File: src/rtl/axi4lite_rd_arbiter.sv
`default_nettype none
// +----------------------------------------------------------------------------+
// | Module   : axi4lite_rd_arbiter                                             |
// | Purpose  : Round-robin arbiter that serialises two AXI4-Lite read          |
// |            requesters onto one shared read path, one transaction at a time.|
// | Revision : 1.0 - initial release                                           |
// +----------------------------------------------------------------------------+
// | Ports                                                                      |
// |   clk, rst_n                 clock, asynchronous active-low reset          |
// |   m0_* / m1_*                requester AR (in) and R (out) channels        |
// |   s_araddr_o/s_arvalid_o     shared AR channel (address from register)     |
// |   s_arready_i                shared AR ready                               |
// |   s_rdata_i/s_rresp_i        shared R data and response                    |
// |   s_rvalid_i/s_rready_o      shared R handshake                            |
// +----------------------------------------------------------------------------+
// | Build option                                                               |
// |   AXI4LITE_RD_ARB_TIMEOUT_EN : when defined, a response that does not      |
// |   arrive within TIMEOUT_CYCLES RESP cycles is answered with SLVERR and the |
// |   late beat is drained from the shared path.                               |
// +----------------------------------------------------------------------------+
module axi4lite_rd_arbiter #(
   parameter int ADDR_WIDTH     = 32,
   parameter int DATA_WIDTH     = 64,
   parameter int TIMEOUT_CYCLES = 256
) (
   input  logic                  clk,
   input  logic                  rst_n,
   // requester 0
   input  logic [ADDR_WIDTH-1:0] m0_araddr_i,
   input  logic                  m0_arvalid_i,
   output logic                  m0_arready_o,
   output logic [DATA_WIDTH-1:0] m0_rdata_o,
   output logic [1:0]            m0_rresp_o,
   output logic                  m0_rvalid_o,
   input  logic                  m0_rready_i,
   // requester 1
   input  logic [ADDR_WIDTH-1:0] m1_araddr_i,
   input  logic                  m1_arvalid_i,
   output logic                  m1_arready_o,
   output logic [DATA_WIDTH-1:0] m1_rdata_o,
   output logic [1:0]            m1_rresp_o,
   output logic                  m1_rvalid_o,
   input  logic                  m1_rready_i,
   // shared read path
   output logic [ADDR_WIDTH-1:0] s_araddr_o,
   output logic                  s_arvalid_o,
   input  logic                  s_arready_i,
   input  logic [DATA_WIDTH-1:0] s_rdata_i,
   input  logic [1:0]            s_rresp_i,
   input  logic                  s_rvalid_i,
   output logic                  s_rready_o
);

   // Out-of-range timeout values are rejected at elaboration.
   if ((TIMEOUT_CYCLES < 2) || (TIMEOUT_CYCLES > 65535)) begin : g_bad_timeout
      $error("axi4lite_rd_arbiter: TIMEOUT_CYCLES must be within 2..65535");
   end

   typedef enum logic [2:0] {
      ST_IDLE  = 3'd0,
      ST_ADDR  = 3'd1,
      ST_RESP  = 3'd2,
      ST_ERR   = 3'd3,
      ST_DRAIN = 3'd4
   } state_t;

   localparam logic [1:0] c_resp_slverr = 2'b10;

   state_t                  state_q, state_d;
   logic                    grant_q, grant_d;          // owner of the open transaction
   logic                    last_grant_q, last_grant_d; // owner of the last completed one
   logic [ADDR_WIDTH-1:0]   addr_q, addr_d;

`ifdef AXI4LITE_RD_ARB_TIMEOUT_EN
   localparam logic [15:0] c_tmo_limit = 16'(TIMEOUT_CYCLES);
   logic [15:0]             tmo_cnt_q, tmo_cnt_d;
   logic [15:0]             w_tmo_cnt_inc;
   assign w_tmo_cnt_inc = tmo_cnt_q + 16'd1;
`endif

   logic                    w_any_req;
   logic                    w_pick;       // 1 selects m1
   logic                    w_sel_rready; // rready of the granted requester
   logic                    w_rvalid;
   logic [DATA_WIDTH-1:0]   w_rdata;
   logic [1:0]              w_rresp;

   assign w_any_req    = m0_arvalid_i | m1_arvalid_i;
   // On contention the requester that did not complete last wins; otherwise the
   // only requester present wins.
   assign w_pick       = (m0_arvalid_i && m1_arvalid_i) ? ~last_grant_q : m1_arvalid_i;
   assign w_sel_rready = grant_q ? m1_rready_i : m0_rready_i;

   always_ff @(posedge clk or negedge rst_n) begin
      if (!rst_n) begin
         state_q      <= ST_IDLE;
         grant_q      <= 1'b0;
         last_grant_q <= 1'b1;
         addr_q       <= '0;
`ifdef AXI4LITE_RD_ARB_TIMEOUT_EN
         tmo_cnt_q    <= 16'd0;
`endif
      end else begin
         state_q      <= state_d;
         grant_q      <= grant_d;
         last_grant_q <= last_grant_d;
         addr_q       <= addr_d;
`ifdef AXI4LITE_RD_ARB_TIMEOUT_EN
         tmo_cnt_q    <= tmo_cnt_d;
`endif
      end
   end

   always_comb begin
      state_d      = state_q;
      grant_d      = grant_q;
      last_grant_d = last_grant_q;
      addr_d       = addr_q;
`ifdef AXI4LITE_RD_ARB_TIMEOUT_EN
      tmo_cnt_d    = tmo_cnt_q;
`endif
      m0_arready_o = 1'b0;
      m1_arready_o = 1'b0;
      s_arvalid_o  = 1'b0;
      s_rready_o   = 1'b0;
      w_rvalid     = 1'b0;
      w_rdata      = '0;
      w_rresp      = 2'b00;

      case (state_q)
         ST_IDLE: begin
            if (w_any_req) begin
               // The grant is visible combinationally, so it is masked while the
               // asynchronous reset is held to keep every output low in reset.
               m0_arready_o = rst_n & ~w_pick;
               m1_arready_o = rst_n &  w_pick;
               grant_d      = w_pick;
               addr_d       = w_pick ? m1_araddr_i : m0_araddr_i;
               state_d      = ST_ADDR;
            end
         end

         ST_ADDR: begin
            s_arvalid_o = 1'b1;
            if (s_arready_i) begin
               state_d = ST_RESP;
`ifdef AXI4LITE_RD_ARB_TIMEOUT_EN
               tmo_cnt_d = 16'd0;
`endif
            end
         end

         ST_RESP: begin
            w_rvalid   = s_rvalid_i;
            w_rdata    = s_rdata_i;
            w_rresp    = s_rresp_i;
            s_rready_o = w_sel_rready;
            if (s_rvalid_i && w_sel_rready) begin
               last_grant_d = grant_q;
               state_d      = ST_IDLE;
            end
`ifdef AXI4LITE_RD_ARB_TIMEOUT_EN
            // A beat stalled by the requester is not a timeout: count only
            // cycles in which the shared path has not produced data.
            else if (!s_rvalid_i) begin
               tmo_cnt_d = w_tmo_cnt_inc;
               if (w_tmo_cnt_inc == c_tmo_limit) begin
                  state_d = ST_ERR;
               end
            end
`endif
         end

`ifdef AXI4LITE_RD_ARB_TIMEOUT_EN
         ST_ERR: begin
            w_rvalid = 1'b1;
            w_rresp  = c_resp_slverr;
            if (w_sel_rready) begin
               last_grant_d = grant_q;
               state_d      = ST_DRAIN;
            end
         end

         ST_DRAIN: begin
            // Swallow the late beat so it can never reach the next requester.
            s_rready_o = 1'b1;
            if (s_rvalid_i) begin
               state_d = ST_IDLE;
            end
         end
`endif

         default: begin
            state_d = ST_IDLE;
         end
      endcase
   end

   // Steer the selected response to the granted requester only.
   assign m0_rvalid_o = w_rvalid & ~grant_q;
   assign m1_rvalid_o = w_rvalid &  grant_q;
   assign m0_rdata_o  = grant_q ? '0 : w_rdata;
   assign m1_rdata_o  = grant_q ? w_rdata : '0;
   assign m0_rresp_o  = grant_q ? 2'b00 : w_rresp;
   assign m1_rresp_o  = grant_q ? w_rresp : 2'b00;

   assign s_araddr_o  = addr_q;

endmodule
`default_nettype wire

File: config.mk
export PLATFORM = ihp-sg13g2
export DESIGN_NAME = axi4lite_rd_arbiter
export DESIGN_NICKNAME = d
export VERILOG_FILES = /design/src/rtl/axi4lite_rd_arbiter.sv
export SDC_FILE = /design/constraint.sdc
export NUM_CORES = 1
export LEC_CHECK = 0
export BUFFER_PORTS_ARGS = -buffer_cell sg13g2_buf_4
export CELL_PAD_IN_SITES_DETAIL_PLACEMENT = 0
export CELL_PAD_IN_SITES_GLOBAL_PLACEMENT = 2
export CORE_MARGIN = 17
export CORE_UTILIZATION = 22
export CTS_BUF_LIST = sg13g2_buf_8 sg13g2_buf_16
export DETAILED_ROUTE_END_ITERATION = 8
export PLACE_DENSITY = 0.9
export SLEW_MARGIN = 20
export SYNTH_ARGS = -nofsm -noshare
export SYNTH_HDL_FRONTEND = slang
export SYNTH_SLANG_ARGS = --single-unit
export TNS_END_PERCENT = 1
File: constraint.sdc
create_clock -name clk -period 2.1 [get_ports clk]
set_input_delay 0.42 -clock clk [delete_from_list [all_inputs] [get_ports clk]]
set_output_delay 0.42 -clock clk [all_outputs]
set_load 0.005 [all_outputs]
==> reports/metrics.yaml, run 1 <==
run_status:
  status: "completed"
cts:
  cts_htree_levels: 3
  insertion_delay_ns: 0.17
  post-cts-setup-buffer-count: 0
  clk_pin_slew_worst_paths_ns: 0.03
  clk_path_buf_depth: 2
  cts_tree: "done"
  postCtsHoldBufs: 0
  numCtsBuffers: 9
  cts_resized: 0
  clock_sinks: 36
  root_buffer: "buf_8"
logic_synthesis:
  ys_ff_latch: 36
  synth_mux_area_frac: 0.006849
  synth_comb_area_leader: "simple AND/OR/NAND/NOR gates"
  yosys.area.top_type_share: 0.3328
  synth_xor_area_frac: 0
  yosys.area_share.simple: 0.3154
  synth_top_flop_cell: "dfrbpq_1"
  ys_warn_count: 1
  synth.area.top_cells: "dfrbpq_1 (33%), and2_1 (29%), a221oi_1 (8.8%)"
  synth_area_leader_cell: "dfrbpq_1"
  syn_area_um2: 5300
  syn_inst: 400
  synth_fp_nets: 538
  syn_avg_cell_area_um2: 13.25
  seq_area_frac_synth: 0.3328
  synthTopCellsByCount: "and2_1 (168), dfrbpq_1 (36), inv_1 (35)"
  synth_cell_types: 22
  yosysMostFrequentCell: "and2_1"
  synth_compound_area_frac: 0.2162
place:
  dp_worst_setup_slack_ns: 0.5554
  port-buffer-count: 307
  dp_hpwl_mm: 20.19
  dp.cells: 728
  gp_congestion: 0.5793
routing:
  drt-total-wl_mm: 22.31
  first_pass_iters: 4
  vias_per_cell: 5.258
  drt-initial-drc-count: 281
  route.vias.total: 3896
  route.detailed.wl_per_inst_um: 30.11
  ant_nets: 0
  drcViolationCount: 0
min_path:
  hp-class: "flop to flop"
die:
  die-area_um2: 35800
  tapCellCount: 0
  start_util: 0.2268
  die_x_um: 189.2
  core_um2: 23370
  num_rows: 40
  ioPinCount: 308
  die_h_um: 189.2
grt:
  first_global_vias: 4183
  track_usage: 0.08250
  antenna_found_initial: 0
  grt_max_degree: 9
  overflow: 0
  grt_pass1_wl_mm: 33.16
power:
  power_leakage_uw: 0.9311
  power_uw: 3916
  p_per_area_nw_per_um2: 393.1
  ir_drop_mv: 4.779
timing:
  finClkSkew_ns: 0.001737
  period_share: 0.8176
  period_minus_slack_ns: 1.717
  hold_viol_final: 0
  slew_violations: 0
  rsz0062_at_grt: "no"
  finalSetupViolations: 0
  max_freq_mhz: 582.5
  tns_ns: 0
  slew_headroom: 0.9135
  timing.final.ws_setup_ns: 0.3831
  tightest_slew_ns: 0.2168
  fanout_violations: 0
flow_run:
  maxCapViolCount: 0
critical_path:
  crit_fanout: 8
  startpoint_type: "flop"
  crit_required_ns: 1.68
  critical_path_class: "flop to output pin"
  crit_path_end_kind: "output pin"
  cp.arrival_ns: 1.30
cells_and_area:
  ff_latch_area_um2: 1764
  drive_gt1_frac: 0.4305
  multi_input_area_um2: 2854
  fin_util: 0.4263
  stdcell_count: 741
  diodes: 0
  nFillCells: 1496
  syn_to_final_growth_pct: 87.98
  nets: 877
[power by group]
part	switching [uW]	total [uW]	internal (uW)
clock	181	501	320
sequential	139	1520	1380
combinational	823	1890	1070
[layer usage]
layer | track usage | vias to the layer above | wire [um]
Metal4 | 0 | 0 | 362
Metal5 | 0 | - | 0
Metal2 | 0.2053 | 1773 | 11690
Metal1 | - | 2050 | -
Metal3 | 0.1328 | 73 | 10260
[logic make-up (layout without fill, tap and decap cells)]
logic type      Yosys count  count (layout)
compound gates          100             100
buf+inv                  78             419
flops                    36              36
mux                       2               2
simple gates            184             184
[layout by cell type, fill, tap and decap left out, types with 3 or more instances in the layout]
cell type	count
and2_1	168
nand2b_1	3
buf_1	64
buf_8	9
a221oi_1	32
a22oi_1	32
inv_1	39
nor2b_1	3
o21ai_1	32
dfrbpq_1	36
buf_4	307
[layout make-up]
| type | instances | area share |
|---|---|---|
| Inverter | 35 | 0.01912 |
| Sequential cell | 36 | 0.1770 |
| Multi-Input combinational cell | 286 | 0.2865 |
| Clock buffer | 9 | 0.02131 |
| Clock inverter | 4 | 0.002185 |
| Timing Repair Buffer | 371 | 0.4939 |
[per-stage QoR]
step           hold slack (ns)  area [um2]
2_1_floorplan           0.2814        5300
3_3_place_gp            0.2905        9729
3_5_place_dp            0.2945        9729
4_1_cts                 0.3014        9963
5_1_grt                 0.3221        9963
6_report                0.2991        9963
[path summary, 6_finish.rpt]
path | end | start | cells after the start | slack [ns]
min in group asynchronous | s_araddr_o[15]$_DFFE_PN0P_ | rst_n | 2 | 0.66
max in group asynchronous | s_araddr_o[1]$_DFFE_PN0P_ | rst_n | 4 | 1.00
worst max-delay path | m0_rdata_o[35] | state_q[0]$_DFFE_PN0P_ | 6 | 0.38
worst min register to register | s_araddr_o[22]$_DFFE_PN0P_ | s_araddr_o[22]$_DFFE_PN0P_ | 2 | 0.30
worst min-delay path | s_araddr_o[22]$_DFFE_PN0P_ | s_araddr_o[22]$_DFFE_PN0P_ | 2 | 0.30
worst max register to register | s_araddr_o[12]$_DFFE_PN0P_ | last_grant_q$_DFFE_PN1P_ | 6 | 0.89
[critical path, cell delays in order (launching register included)]
cell and delay, ns:
dfrbpq_1 0.19, nand2b_1 0.14, nor2_2 0.15, buf_1 0.20, buf_1 0.19, and2_1 0.15
buf_4 0.11
[flip-flops by register name, indices dropped and copies added, names as in the netlist]
| register | cells |
|---|---|
| last_grant_q | 1 |
| state_q | 2 |
| grant_q | 1 |
| s_araddr_o | 32 |
(Power assumes the default switching activity.)
==> inputs of run 2 (changes only) <==
- ABC_AREA: unset -> 1
- CORE_UTILIZATION: 22 -> 21
- PLACE_DENSITY: 0.9 -> 0.86
- clock period: 2.1 -> 1.6 ns (I/O delays scaled with it)
==> run 2 against run 1 <==
- routed wire length up 8.9%
- final area up 6.5%
- sequential cell count unchanged
- combinational power up 47%
- non-clock buffer count up 13
- clock power up 34%
- register-to-register slack worse by 0.52 ns
- die area up 14%
- power up 39%
- global-route usage down 0.50 points
- critical path type unchanged
- critical endpoint is now m0_rdata_o[33]
- largest cell class unchanged
==> reports/metrics.yaml, run 2 <==
run_status:
  status: "completed"
cts:
  root_buffer: "buf_8"
  clock_sinks: 36
  insertion_delay_ns: 0.17
  cts_htree_levels: 3
  postCtsHoldBufs: 0
  post-cts-setup-buffer-count: 0
  cts_tree: "done"
  numCtsBuffers: 9
  clk_pin_slew_worst_paths_ns: 0.03
  cts_resized: 0
  clk_path_buf_depth: 2
timing:
  max_freq_mhz: 700.2
  rsz0062_at_grt: "no"
  slew_headroom: 0.8982
  period_minus_slack_ns: 1.428
  whs_ns: 0.2925
  slew_violations: 0
  finalSetupViolations: 0
  finClkSkew_ns: 0.001342
  fanout_violations: 0
  hold_viol_final: 0
  tns_ns: 0
  period_share: 0.8926
  tightest_slew_ns: 0.2553
power:
  power_leakage_uw: 1.121
  p_per_area_nw_per_um2: 513.6
  ir_drop_mv: 14.71
die:
  tapCellCount: 0
  core_um2: 27230
  num_rows: 43
  die_h_um: 202.1
  die_x_um: 202.1
  start_util: 0.2180
  ioPinCount: 308
  die-area_um2: 40860
logic_synthesis:
  syn_area_um2: 5937
  yosys.area.top_type_share: 0.2971
  synth_comb_area_leader: "simple AND/OR/NAND/NOR gates"
  synth_fp_nets: 680
  synth_top_flop_cell: "dfrbpq_1"
  syn_inst: 542
  synth_xor_area_frac: 0
  yosys.area_share.simple: 0.4697
  ys_ff_latch: 36
  seq_area_frac_synth: 0.2971
  syn_avg_cell_area_um2: 10.95
  synth_cell_types: 17
  synth_area_leader_cell: "dfrbpq_1"
  synth_mux_area_frac: 0
  synth_compound_area_frac: 0.003056
  synth.area.top_cells: "dfrbpq_1 (30%), nor3_1 (21%), inv_1 (12%)"
  synthTopCellsByCount: "inv_1 (135), nor3_1 (135), nand2_1 (77)"
  ys_warn_count: 1
min_path:
  min_from: "s_araddr_o[12]$_DFFE_PN0P_"
  hp-class: "flop to flop"
  min_path_cells: 2
  hold_end: "s_araddr_o[12]$_DFFE_PN0P_"
grt:
  overflow: 0
  grt_max_degree: 9
  first_global_vias: 4884
  grt_pass1_wl_mm: 35.65
  antenna_found_initial: 0
  track_usage: 0.07746
critical_path:
  crit_required_ns: 1.28
  critical_path_class: "flop to output pin"
  startpoint_type: "flop"
  crit_path_end_kind: "output pin"
  crit_fanout: 8
  r2r_end: "s_araddr_o[3]$_DFFE_PN0P_"
  cp.arrival_ns: 1.11
  r2r_cells: 6
  r2r_start: "state_q[1]$_DFFE_PN0P_"
  r2r_slack_ns: 0.37
routing:
  metal3_length_mm: 12.42
  route.vias.total: 4477
  vias_per_cell: 5.025
  drt-total-wl_mm: 24.29
  ant_nets: 0
  route.detailed.wl_per_inst_um: 27.26
  drcViolationCount: 0
  drt-initial-drc-count: 214
  first_pass_iters: 4
  metal2_length_mm: 11.64
  wl_metal4_um: 233
place:
  port-buffer-count: 307
  dp_hpwl_mm: 21.75
  gp_congestion: 0.6434
cells_and_area:
  final_common_cell: "buf_4"
  multi_input_area_um2: 2811
  largest_reg_flops: 32
  ff_latch_area_um2: 1764
  syn_to_final_growth_pct: 78.67
  layout_common_cells: "buf_4 (307), inv_1 (139), nor3_1 (135)"
  diodes: 0
  nets: 1027
  nFillCells: 1808
  drive_gt1_frac: 0.4029
flow_run:
  maxCapViolCount: 0
==> run 2: cell types whose count changed after synthesis, moves of 4 or more <==
cell | before | now
a221oi_1 | 32 | 0
a22oi_1 | 32 | 0
and2_1 | 168 | 1
buf_1 | 17 | 13
buf_4 | 3 | 17
inv_1 | 35 | 135
nand2_1 | 1 | 77
nand2_2 | 1 | 32
nand3_1 | 2 | 65
nor3_1 | 1 | 135
o21ai_1 | 32 | 2
==> run 2: cell type report <==
class                      instances  share of cell area
clock buffer                       9             0.02001
inverter                         139             0.07304
clock inverter                     4            0.002053
sequential                        36              0.1663
multi-input combinational        319              0.2650
timing repair buffer             384              0.4737
==> run 2: critical path, stage by stage, from the launching register on <==
cell and delay (ns):
dfrbpq_1 0.19, buf_1 0.14, buf_1 0.16, buf_1 0.17, nor3_1 0.15, buf_4 0.13
==> run 2: layer usage <==
layer,GRT usage,share of wire
Metal2,0.1725,0.48
Metal3,0.1403,0.51
Metal4,0,0.0096
Metal5,0,0
==> run 2: worst max path at each step <==
stage               cells after the start                    from                   endpoint
floorplan                               7            m1_arvalid_i               m0_arready_o
finish                                  5     grant_q$_DFFE_PN0P_             m0_rdata_o[33]
CTS                                     6  state_q[0]$_DFFE_PN0P_                m0_rvalid_o
global placement                        8            m1_arvalid_i  s_araddr_o[4]$_DFFE_PN0P_
global route                            5     grant_q$_DFFE_PN0P_             m0_rdata_o[34]
detailed placement                      8            m1_arvalid_i  s_araddr_o[3]$_DFFE_PN0P_
==> run 2: kinds of logic (layout without fill, tap and decap cells) <==
kind of cell,after synthesis,count (layout)
AND/OR/NAND/NOR,317,317
buffers and inverters,187,536
flip-flops,36,36
AO/OA/AOI/OAI,2,2
==> run 2: where the power goes <==
part	internal (uW)	switching, uW
Combinational	1380	1400
Sequential	1840	157
Clock	420	252
Total	3640	1810
==> run 2: through the flow <==
| step | area (um2) | setup WS, ns | total power [uW] | utilization | cells |
|---|---|---|---|---|---|
| after detailed placement | 10370 | 0.1963 | 4818 | 0.3808 | 878 |
| after CTS | 10600 | 0.1174 | 5517 | 0.3894 | 891 |
| final | 10610 | 0.1718 | 5448 | 0.3896 | 891 |
| after global placement | 10370 | 0.2327 | 4847 | 0.3808 | 878 |
| after floorplan | 5937 | 0.5070 | 3299 | - | 542 |
| after global routing | 10610 | 0.04461 | 5836 | 0.3896 | 891 |
